## config.mk

```make
export PLATFORM = asap7
export DESIGN_NAME = div_operand_fifo
export DESIGN_NICKNAME = d
export VERILOG_FILES = /design/src/rtl/div_operand_fifo.sv
export SDC_FILE = /design/constraint.sdc
export NUM_CORES = 1
export LEC_CHECK = 0
export ABC_AREA = 0
export BUFFER_PORTS_ARGS = -buffer_cell BUFx2_ASAP7_75t_R
export CORE_ASPECT_RATIO = 1.5
export CORE_MARGIN = 2.5
export CORE_UTILIZATION = 35
export CORNER = WC
export CTS_BUF_LIST = BUFx8_ASAP7_75t_R
export DETAILED_ROUTE_END_ITERATION = 10
export PLACE_DENSITY = 0.53
export SYNTH_ARGS = -nofsm -noshare
export SYNTH_HDL_FRONTEND = slang
export SYNTH_SLANG_ARGS = --single-unit
export TNS_END_PERCENT = 10
```

## constraint.sdc

```tcl
# times in ps, capacitances in fF
create_clock -name clock -period 1030 [get_ports clock]
set_input_delay 309 -clock clock [delete_from_list [all_inputs] [get_ports clock]]
set_output_delay 309 -clock clock [all_outputs]
set_load 1 [all_outputs]
```

## src/rtl/div_operand_fifo.sv

```systemverilog
// Operand-pair FIFO feeding a signed divider: first-word-fall-through head,
// registered full/empty flags and a divide-by-zero hint for the head entry.
module div_operand_fifo #(
  parameter int D_BITS = 32,
  parameter int DEPTH  = 16,
  parameter int A_BITS = $clog2(DEPTH)
) (
  input  logic                     clock,
  input  logic                     reset,
  input  logic                     wr_en,
  input  logic signed [D_BITS-1:0] wr_dividend,
  input  logic signed [D_BITS-1:0] wr_divisor,
  output logic                     full,
  input  logic                     rd_en,
  output logic signed [D_BITS-1:0] dividend,
  output logic signed [D_BITS-1:0] divisor,
  output logic                     div_zero,
  output logic                     empty,
  output logic        [A_BITS:0]   level
);

  localparam logic [A_BITS:0]   FULL_LEVEL = (A_BITS+1)'(DEPTH);
  localparam logic [A_BITS-1:0] PTR_ONE    = {{(A_BITS-1){1'b0}}, 1'b1};
  localparam logic [A_BITS:0]   LVL_ONE    = {{A_BITS{1'b0}}, 1'b1};

  logic signed [D_BITS-1:0] mem_dividend [DEPTH];
  logic signed [D_BITS-1:0] mem_divisor  [DEPTH];

  logic [A_BITS-1:0] wr_ptr_q, wr_ptr_d;
  logic [A_BITS-1:0] rd_ptr_q, rd_ptr_d;
  logic [A_BITS:0]   level_q, level_d;
  logic              full_q, full_d;
  logic              empty_q, empty_d;
  logic              push_ok, pop_ok;

  always_comb begin
    // reset gates the push so storage is never written while held in reset
    push_ok  = wr_en && !full_q && reset;
    pop_ok   = rd_en && !empty_q;
    wr_ptr_d = push_ok ? wr_ptr_q + PTR_ONE : wr_ptr_q;
    rd_ptr_d = pop_ok  ? rd_ptr_q + PTR_ONE : rd_ptr_q;
    level_d  = level_q;
    unique case ({push_ok, pop_ok})
      2'b10:   level_d = level_q + LVL_ONE;
      2'b01:   level_d = level_q - LVL_ONE;
      default: level_d = level_q;
    endcase
    full_d  = (level_d == FULL_LEVEL);
    empty_d = (level_d == '0);
  end

  always_ff @(posedge clock or negedge reset) begin
    if (!reset) begin
      wr_ptr_q <= '0;
      rd_ptr_q <= '0;
      level_q  <= '0;
      full_q   <= 1'b0;
      empty_q  <= 1'b1;
    end else begin
      wr_ptr_q <= wr_ptr_d;
      rd_ptr_q <= rd_ptr_d;
      level_q  <= level_d;
      full_q   <= full_d;
      empty_q  <= empty_d;
    end
  end

  always_ff @(posedge clock) begin
    if (push_ok) begin
      mem_dividend[wr_ptr_q] <= wr_dividend;
      mem_divisor[wr_ptr_q]  <= wr_divisor;
    end
  end

  assign dividend = empty_q ? '0 : mem_dividend[rd_ptr_q];
  assign divisor  = empty_q ? '0 : mem_divisor[rd_ptr_q];
  assign div_zero = !empty_q && (divisor == '0);
  assign full     = full_q;
  assign empty    = empty_q;
  assign level    = level_q;

endmodule

```

Yosys cells after proc, flatten, opt, wreduce, memory -nomap -nowiden. Memories as Yosys holds them, arrays and structs flattened. Cells that the tools add are included.

Flip-flop bits (word level): 15. Memory bits (writable): 1024. Bits of input ports: 68. Latch bits: 0. Memory bits (read-only): 0. Output and inout bits: 72. Memories: 2.

Memory list: mem_dividend (words 16, width 32, rd ports 1, clocked after Yosys merged registers in 0, write ports 1, RTL line 26) `logic signed [D_BITS-1:0] mem_dividend [DEPTH];`; mem_divisor (words 16, width 32, rd ports 1, clocked after Yosys merged registers in 0, write ports 1, RTL line 27) `logic signed [D_BITS-1:0] mem_divisor [DEPTH];`.

Mux-type cells: 5. Bitwise operators: 0. Magnitude comparators: 0. Shift operators: 0. Div/mod/pow operators: 0. Multiply operators: 0. Equal/unequal tests: 3. Reductions and logical operators: 8. Add/sub/neg operators: 4.

Operators with widths (count): $mux W32 (2); $logic_not A32 Y1 (1); $pmux W5 S2 (1); $add A4 B1 Y4 const B (2); $add A5 B1 Y5 const B (1); $eq A5 B5 Y1 const B (1); $logic_not A5 Y1 (1); $sub A5 B1 Y5 const B (1); $logic_and A1 B1 Y1 (4); $eq A2 B1 Y1 const B (1); $eq A2 B2 Y1 const B (1); $logic_not A1 Y1 (2); $mux W1 (2).

Longest topological paths before layout. Gate-level depths: netlist of the first run.

Word-level depth: 6. Mapped depth: 12. Gate-level depth less buffers: 9.

Worst setup path after synthesis of the first run. Ideal clock, no wire load.

Kind: reg2out. Start point: register rd_ptr_q[1]. End point: output port dividend[21]. Cell stages (with the launch flop): 11. Buffers on the path: 6. Arrival: 555.3 ps. Slack: 165.7 ps. Path through: DFFASRHQNx1 -> INVx1 -> BUFx2 -> BUFx2 -> BUFx3 -> BUFx2 -> BUFx2 -> BUFx2 -> OAI21x1 -> OA211x2 -> OA21x2.

Cells in the longest elaborated chain, start to end: 2.

Ends and longest elaborated chain: start, declared (RTL line 30) `logic [A_BITS-1:0] rd_ptr_q, rd_ptr_d;`; start signal, assigned (RTL line 61) `rd_ptr_q <= rd_ptr_d;`; $mem_v2 Z16 W32; $mux W32 (RTL line 75) `assign dividend = empty_q ? '0 : mem_dividend[rd_ptr_q];`; end, declared (RTL line 15) `output logic signed [D_BITS-1:0] dividend,`.

Every way passes these cells.

Worst setup path in the final report of the first run.
Start point: register rd_ptr_q[0]. End point: output port div_zero.

Cells in the longest elaborated chain, start to end: 4.

Ends and longest elaborated chain: $mem_v2 Z16 W32; $mux W32 (RTL line 76) `assign divisor = empty_q ? '0 : mem_divisor[rd_ptr_q];`; $logic_not A32 Y1 (RTL line 77) `assign div_zero = !empty_q && (divisor == '0);`; $logic_and A1 B1 Y1 (RTL line 77); end, declared (RTL line 17) `output logic div_zero,`.

Every way passes these cells.

==> results of run 1 <==
## power by group
group	internal (mW)	switching (mW)	total, mW
Clock	0.459	0.339	0.798
Combinational	1.41	1.05	2.46
Sequential	1.82	0.325	2.15
## cell usage after synthesis (2+ instances only)
master / number / area share
AO21x1: 1322 / 0.17
OR2x2: 54 / 0.0069
AND3x1: 35 / 0.0045
AO32x1: 4 / 0.00068
BUFx3: 30 / 0.0038
OA21x2: 114 / 0.017
OAI22x1: 10 / 0.0021
BUFx4f: 4 / 0.00068
AND3x2: 4 / 0.00059
AOI22x1: 8 / 0.0017
DFFASRHQNx1: 15 / 0.0083
AND4x1: 3 / 0.00045
OA211x2: 305 / 0.052
AO221x1: 22 / 0.0047
XNOR2x2: 10 / 0.0023
NAND2x1: 234 / 0.030
OA33x2: 16 / 0.0034
BUFx2: 456 / 0.048
NOR2x1: 1030 / 0.13
AND2x2: 283 / 0.036
BUFx6f: 6 / 0.0013
OR5x1: 2 / 0.00034
INVx1: 278 / 0.018
OR4x1: 6 / 0.00089
OR3x1: 96 / 0.012
DFFHQNx1: 1024 / 0.43
AO22x1: 9 / 0.0017
OAI21x1: 46 / 0.0078
## kinds of logic (layout without fill, tap and decap cells)
| family | count (synthesis) | after routing | synth area share |
|---|---|---|---|
| buffers and inverters | 776 | 812 | 0.0723 |
| XOR/XNOR | 10 | 10 | 0.00233 |
| other | 1 | 15 | 0.0000637 |
| AO/OA/AOI/OAI | 1856 | 1856 | 0.259 |
| AND/OR/NAND/NOR | 1748 | 1748 | 0.223 |
| adder cells (fa/ha/maj) | 1 | 1 | 0.000297 |
| flip-flops | 1039 | 1039 | 0.443 |
## area by class of cell
class | count | area, um2
clock buffer | 176 | 30.8
clock inverter | 51 | 2.42
fill | 9300 | 1220
inverter | 279 | 12.5
multi-input combinational | 3615 | 334
sequential | 1039 | 304
tap | 501 | 14.6
tie | 15 | 0.656
timing repair buffer | 306 | 32.3
## timing repair
action	CTS	global route
hold buffers	0	0
cloned	12	2
pin swaps	7	7
endpoints found under the setup margin	35	34
resized for setup	103	56
setup buffers	8	6
## worst max-delay path, delay by kind of cell (launching register included)
family | cells | cell delay, ps
buf+inv | 3 | 136
compound gates | 2 | 108
flops | 1 | 107
simple gates | 6 | 246
## how the worst max path moves through the flow
stage	end
floorplan	dividend[21]
global placement	dividend[25]
detailed placement	dividend[21]
CTS	div_zero
global route	div_zero
finish	div_zero
## per-stage QoR
step / std cells / total power [mW] / util / hold slack [ps]
finish: 5982 / 5.41 / 0.375 / 102
floorplan: 5445 / 4.20 / - / 98.4
detailed placement: 5728 / 4.57 / 0.353 / 101
CTS: 5975 / 5.41 / 0.373 / 103
global placement: 5728 / 4.57 / 0.353 / 102
global route: 5982 / 5.63 / 0.375 / 106
## flip-flops by register name, summed over array words and instances (netlist names)
name	count
mem_dividend	512
mem_divisor	512
level	5
rd_ptr_q	4
wr_ptr_q	4
empty	1
full	1
## layer usage
layer | GRT usage | share of wire | vias to the layer above
M1 | - | - | 18000
M2 | 0.178 | 0.40 | 25400
M3 | 0.174 | 0.50 | 1630
M4 | 0.0178 | 0.062 | 308
M5 | 0.0190 | 0.031 | 2
M6 | 0 | 0 | 2
M7 | 0 | 0.000059 | -
## layout by cell type (no fill, tap or decap), drive strengths merged
cell,instances
TIEHI,15
AO22,9
NAND2,234
XNOR2,10
DFFHQN,1024
AOI22,8
NOR2,1031
OR2,54
OAI22,10
OR3,96
FA,1
AO21,1322
DFFASRHQN,15
OAI21,46
AO32,4
INV,330
AND2,283
OA33,16
AND4,3
AO221,22
OA21,114
OA211,305
AND3,39
OR5,2
OR4,6
BUF,482
==> impl_metrics.py, run 1 <==
metrics = {
    "outcome": {
        "status": "complete, but fails checks",
        "violations": "negative setup slack",
    },
    "min_path": {
        "min_path_type": "reg -> reg",
        "min_from": "mem_dividend[2][9]",
        "whs_endpoint": "mem_dividend[2][9]",
        "min_path_cells": 2,
    },
    "floorplan": {
        "fp.dieArea_um2": 2440,
        "core_um2": 1950,
        "fp-row-count": 200,
        "io_pins": 140,
        "initial_core_util": 0.352,
        "die_w_um": 41.2,
        "die_h_um": 59.3,
    },
    "route": {
        "drt_iter0_drc": 1103,
        "wire_per_inst_um": 2.84,
        "antenna_left": 0,
        "wl_m3_mm": 8.53,
        "wl_m4_mm": 1.06,
        "vias": 45300,
        "wl_mm": 17.0,
        "dr.pass1.iters": 4,
        "vias_per_cell": 7.57,
        "wl_m2_mm": 6.84,
        "route.detailed.drc": 0,
    },
    "setup_path": {
        "rr_worst_depth": 9,
        "worstPathCellList": "BUFx6f -> BUFx12f -> NAND2x1 -> OA211x2 -> OR3x1 -> AND3x1 -> AO21x1 -> OR4x1 -> OR3x1 -> NOR2x2 -> BUFx3",
        "timing.rr.end": "empty",
        "cp_common_cell": "OR3x1",
        "arrival_ps": 802,
        "crit_slowest_cell": "DFFASRHQNx1",
        "critPathKind": "reg -> out",
        "required_ps": 721,
        "crit_fanout": 66,
        "worstReg2RegStart": "empty",
        "crit_start": "rd_ptr_q[0]",
        "cp-end-kind": "output pin",
        "setup.worst_path.start_class": "flip-flop",
        "slowest_delay_ps": 107,
        "reg2reg_slack_ps": 397,
    },
    "layout": {
        "antennaDiodeCount": 0,
        "fin_nets": 5464,
        "syn_to_final_growth_pct": 6.45,
        "design_area_um2": 731,
        "drive_gt1_frac": 0.234,
    },
    "yosys": {
        "synth_cells": 5431,
        "syn-cell-area_um2": 687,
        "yosysUniqueCellTypes": 33,
        "async_flop_share": 0.0144,
        "syn_avg_cell_area_um2": 0.127,
        "yosysSeqAreaShare": 0.443,
        "ys_ff_latch": 1039,
        "synth_warnings": 1,
        "synthFlopType": "DFFHQNx1",
    },
    "timing": {
        "maxSlewHeadroom": 0.104,
        "fmax_mhz": 900,
        "hold_viol": 0,
        "rsz0062_at_grt": "yes",
        "worst_pin_slew_ps": 287,
        "drv_slew": 0,
        "setup_viol": 32,
        "finClkSkew_ps": 10.5,
        "finalWorstSetupSlack_ps": -81.1,
        "fin_setup_tns_ps": -1162,
        "finalCritPeriodShare": 1.08,
        "min_period_ps": 1111,
    },
    "power": {
        "peakVddDrop_mv": 2.67,
        "power_density_nw_per_um2": 7400,
        "p_leak_nw": 8030,
    },
    "placed_design": {
        "port_buffers": 139,
        "dpl.hpwl_mm": 9.98,
        "placed_area_um2": 690,
        "place.gp.congestion": 0.557,
        "dp_slack_ps": 54.5,
    },
    "clock_network": {
        "cts.sinks": 1039,
        "cts_made_buffers": 139,
        "clkLatencyLatePin_ps": 165,
        "htreeDepth": 4,
        "cts_tree": "done",
        "cts.path.max_buffers": 4,
        "clockRootBuffer": "BUFx8",
        "path_clk_slew_ps": 23,
    },
    "global_route": {
        "grt_pass1_wl_mm": 24.7,
        "grt-ovfl-total": 0,
        "grt_max_degree": 76,
        "grt_usage": 0.0806,
        "grt_pass1_vias": 41000,
    },
    "run": {
        "cap_viol_max_count": 0,
    },
}
Note: power is estimated with default switching activity, not from simulation.
==> run 2, diff against run 1 <==
Settings changed: CORE_MARGIN 2.5 to unset.
==> impl_metrics.py, run 2 (synthesized netlist as in run 1, its figures left out) <==
metrics = {
    "outcome": {
        "status": "complete, but fails checks",
        "violations": "negative setup slack",
    },
    "clock_network": {
        "cts_tree": "done",
        "hold_buffers": 0,
        "htreeDepth": 3,
        "cts.path.max_buffers": 3,
        "path_clk_slew_ps": 23,
        "clkLatencyLatePin_ps": 150,
        "cts.sinks": 1039,
        "cts_made_buffers": 118,
        "clockRootBuffer": "BUFx8",
    },
    "min_path": {
        "min_path_type": "reg -> reg",
    },
    "timing": {
        "fin_setup_tns_ps": -495,
        "hold_ws_ps": 102,
        "rsz0062_at_grt": "yes",
        "maxSlewHeadroom": 0.159,
        "worst_pin_slew_ps": 269,
        "finClkSkew_ps": 13.0,
        "fmax_mhz": 920,
        "min_period_ps": 1087,
        "finalCritPeriodShare": 1.06,
        "finalWorstSetupSlack_ps": -57.2,
        "setup_viol": 24,
        "drv_slew": 0,
        "hold_viol": 0,
    },
    "setup_path": {
        "cp-end-kind": "output pin",
        "setup.worst_path.start_class": "flip-flop",
        "required_ps": 721,
        "arrival_ps": 778,
        "critPathKind": "reg -> out",
        "cp_num_buf_inv": 4,
        "worstPathCellList": "BUFx6f -> BUFx12f -> BUFx12f -> NAND2x1 -> OA211x2 -> OA33x2 -> AND3x2 -> OR4x1 -> OR5x1 -> OR3x1 -> NOR2x2 -> BUFx3",
        "slowest_delay_ps": 100,
        "crit_family": "simple AND/OR/NAND/NOR gates",
        "crit_fanout": 10,
        "cp_common_cell": "BUFx12f",
        "crit_slowest_cell": "DFFASRHQNx1",
    },
    "placed_design": {
        "dp_slack_ps": 53.6,
        "place.gp.congestion": 0.550,
        "dpl.hpwl_mm": 10.2,
        "placed_area_um2": 692,
        "port_buffers": 139,
        "dpl.cell_count": 5763,
    },
    "floorplan": {
        "initial_core_util": 0.352,
        "fp-row-count": 200,
        "fp.dieArea_um2": 2150,
        "io_pins": 140,
        "die_w_um": 38.2,
        "die_h_um": 56.3,
        "core_um2": 1950,
    },
    "route": {
        "wire_per_inst_um": 2.83,
        "antenna_left": 0,
        "route.detailed.drc": 0,
        "drt_iter0_drc": 1085,
        "dr.pass1.iters": 5,
        "vias_per_cell": 7.53,
        "vias": 45200,
        "wl_mm": 17.0,
    },
    "layout": {
        "design_area_um2": 731,
        "fillers": 9429,
        "fin_nets": 5482,
        "syn_to_final_growth_pct": 6.34,
        "fin_util": 0.375,
        "final_cell_mix": "AO21x1, NOR2x1, DFFHQNx1",
        "antennaDiodeCount": 0,
        "fin_cells": 6010,
        "drive_gt1_frac": 0.236,
        "layout_commonest_cell": "AO21x1",
    },
    "global_route": {
        "grt_max_degree": 80,
        "grt_usage": 0.0926,
        "grt-ovfl-total": 0,
        "grt_pass1_vias": 41200,
        "grt_pass1_wl_mm": 24.7,
    },
    "power": {
        "p_leak_nw": 8040,
        "fin_total_pwr_mw": 5.34,
        "power_density_nw_per_um2": 7310,
        "peakVddDrop_mv": 2.26,
    },
    "run": {
        "cap_viol_max_count": 0,
    },
}
## run 2: power breakdown
group / switching (mW) / leakage [nW] / total (mW) / internal, mW
sequential: 0.328 / 3330 / 2.15 / 1.82
combinational: 1.05 / 4180 / 2.46 / 1.41
clock: 0.333 / 524 / 0.725 / 0.391
## run 2: worst min-delay path: stages (launching register included)
cell and delay, ps:
DFFHQNx1 72, INVx1 16, OA21x2 36
## run 2: final timing paths
path / startpoint / to / slack, ps / cells after the start
max: rd_ptr_q[0] / div_zero / -57 / 12
max reg2reg: empty / full / 259 / 10
min: mem_dividend[2][9] / mem_dividend[2][9] / 102 / 2
min reg2reg: mem_dividend[2][9] / mem_dividend[2][9] / 102 / 2
max in group asynchronous: reset / empty / 755 / 2
min in group asynchronous: reset / full / 197 / 2
## run 2: cell type report
class	instances	area, um2	area share
clock inverter	67	3.28	0.00449
clock buffer	149	26.1	0.0357
timing repair buffer	342	35.4	0.0484
timing repair inverter	3	0.496	0.000678
sequential	1039	304	0.416
tap	501	14.6	0.0200
tie	15	0.656	0.000898
inverter	279	12.4	0.0170
multi-input combinational	3615	333	0.456
## run 2: timing repair
| action | 4_1_cts | 5_1_grt |
|---|---|---|
| endpoints found under the setup margin | 35 | 35 |
| gates resized for setup | 109 | 43 |
| setup buffers | 15 | 0 |
| pin swaps | 4 | 2 |
| gates cloned | 12 | 4 |
## run 2: metal layers
layer  global-route usage  wire length, um  vias to the layer above
M7               0.000409                8                        -
M3                  0.205             8820                     1607
M4                 0.0169              989                      270
M2                  0.209             6800                    25400
M1                      -                -                    18000
M5                 0.0159              363                        4
M6               0.000144                2                        4
==> run 3, diff against run 2 <==
Settings changed: SKIP_CTS_REPAIR_TIMING set to 1.
==> impl_metrics.py, run 3 (synthesized netlist as in run 1, its figures left out) <==
metrics = {
    "outcome": {
        "status": "complete, but fails checks",
        "violations": "negative setup slack",
    },
    "timing": {
        "fmax_mhz": 923,
        "fin_setup_tns_ps": -828,
        "min_period_ps": 1084,
        "hold_viol": 0,
        "rsz0062_at_grt": "yes",
        "worst_pin_slew_ps": 271,
        "drv_slew": 0,
        "finClkSkew_ps": 13.1,
        "maxSlewHeadroom": 0.153,
        "setup_viol": 31,
        "finalWorstSetupSlack_ps": -53.9,
        "hold_ws_ps": 102,
        "finalCritPeriodShare": 1.05,
    },
    "global_route": {
        "grt_max_degree": 80,
        "grt_pass1_vias": 40900,
        "grt_usage": 0.0910,
        "grt-ovfl-total": 0,
        "grt_pass1_wl_mm": 24.4,
    },
    "setup_path": {
        "required_ps": 721,
        "arrival_ps": 775,
        "cp-end-kind": "output pin",
        "crit_start": "rd_ptr_q[0]",
        "rr_worst_depth": 10,
        "worstReg2RegStart": "empty",
        "setup.worst_path.start_class": "flip-flop",
        "reg2reg_slack_ps": 261,
        "critPathKind": "reg -> out",
        "endpoint": "div_zero",
        "crit_fanout": 29,
        "timing.rr.end": "full",
    },
    "route": {
        "wl_m2_mm": 6.84,
        "dr.pass1.iters": 4,
        "drt_iter0_drc": 1050,
        "vias_per_cell": 7.55,
        "route.detailed.drc": 0,
        "wire_per_inst_um": 2.82,
        "wl_m4_um": 982,
        "wl_mm": 16.9,
        "vias": 45200,
        "antenna_left": 0,
        "wl_m3_mm": 8.73,
    },
    "layout": {
        "antennaDiodeCount": 0,
        "final_cell_mix": "AO21x1, NOR2x1, DFFHQNx1",
        "drive_gt1_frac": 0.234,
        "fin_nets": 5468,
        "layout_commonest_cell": "AO21x1",
        "fin_cells": 5996,
        "syn_to_final_growth_pct": 6.03,
    },
    "power": {
        "p_leak_nw": 8000,
        "power_density_nw_per_um2": 7300,
        "peakVddDrop_mv": 2.36,
    },
    "clock_network": {
        "cts.sinks": 1039,
        "cts.path.max_buffers": 3,
        "path_clk_slew_ps": 23,
        "cts_tree": "done",
        "htreeDepth": 3,
        "cts_made_buffers": 118,
        "clockRootBuffer": "BUFx8",
        "clkLatencyLatePin_ps": 151,
    },
    "floorplan": {
        "die_h_um": 56.3,
        "initial_core_util": 0.352,
        "io_pins": 140,
        "die_w_um": 38.2,
        "fp-row-count": 200,
        "fp.dieArea_um2": 2150,
        "core_um2": 1950,
    },
    "placed_design": {
        "place.gp.congestion": 0.550,
        "dpl.hpwl_mm": 10.2,
        "port_buffers": 139,
        "dpl.cell_count": 5763,
        "dp_slack_ps": 53.6,
    },
    "min_path": {
        "min_path_type": "reg -> reg",
    },
    "run": {
        "cap_viol_max_count": 0,
    },
}
[run 3: worst min-delay path by stage]
| stage | start | to | slack, ps | cells past startpoint |
|---|---|---|---|---|
| 4_1_cts | mem_dividend[2][9] | mem_dividend[2][9] | 102 | 2 |
| 3_3_place_gp | mem_dividend[2][9] | mem_dividend[2][9] | 102 | 2 |
| 2_1_floorplan | mem_dividend[2][9] | mem_dividend[2][9] | 98 | 2 |
| 3_5_place_dp | mem_dividend[2][9] | mem_dividend[2][9] | 101 | 2 |
| 5_1_grt | mem_dividend[2][9] | mem_dividend[2][9] | 107 | 2 |
| 6_report | mem_dividend[2][9] | mem_dividend[2][9] | 102 | 2 |
[run 3: cell type report]
type / instances / area [um2]
clock buffers: 149 / 26.1
clock inverters: 67 / 3.28
fillers: 9420 / 1220
inverters: 279 / 12.4
multi-input cells: 3615 / 333
flip-flops and latches: 1039 / 304
well taps: 501 / 14.6
tie cells: 15 / 0.656
repair buffers: 329 / 33.7
repair inverters: 2 / 0.175
[run 3: through the flow]
| stage | cell area (um2) | power, mW | utilization |
|---|---|---|---|
| finish | 729 | 5.32 | 0.373 |
| global route | 729 | 5.53 | 0.373 |
| CTS | 722 | 5.28 | 0.370 |
| detailed placement | 692 | 4.57 | 0.355 |
| global placement | 692 | 4.56 | 0.355 |
| floorplan | 688 | 4.20 | - |
[run 3: report_power, final]
group	internal [mW]	switching [mW]
sequential	1.82	0.328
clock	0.391	0.334
combinational	1.40	1.04
total	3.61	1.71
[run 3: worst max-delay path, cell delays in order (launching register included)]
cell and delay (ps):
DFFASRHQNx1 87, BUFx6f 37, BUFx3 46, BUFx12f 42, NAND2x1 21, OA211x2 55, OR3x1 50, AND3x1 29
AO21x1 51, OR4x1 67, OR3x1 65, NOR2x2 24, BUFx3 30
[run 3: routing by layer]
layer	track usage	share of wire
M5	0.0154	0.020
M4	0.0166	0.058
M6	0.000144	0.00065
M7	0.000409	0.00065
M2	0.207	0.40
M3	0.200	0.52
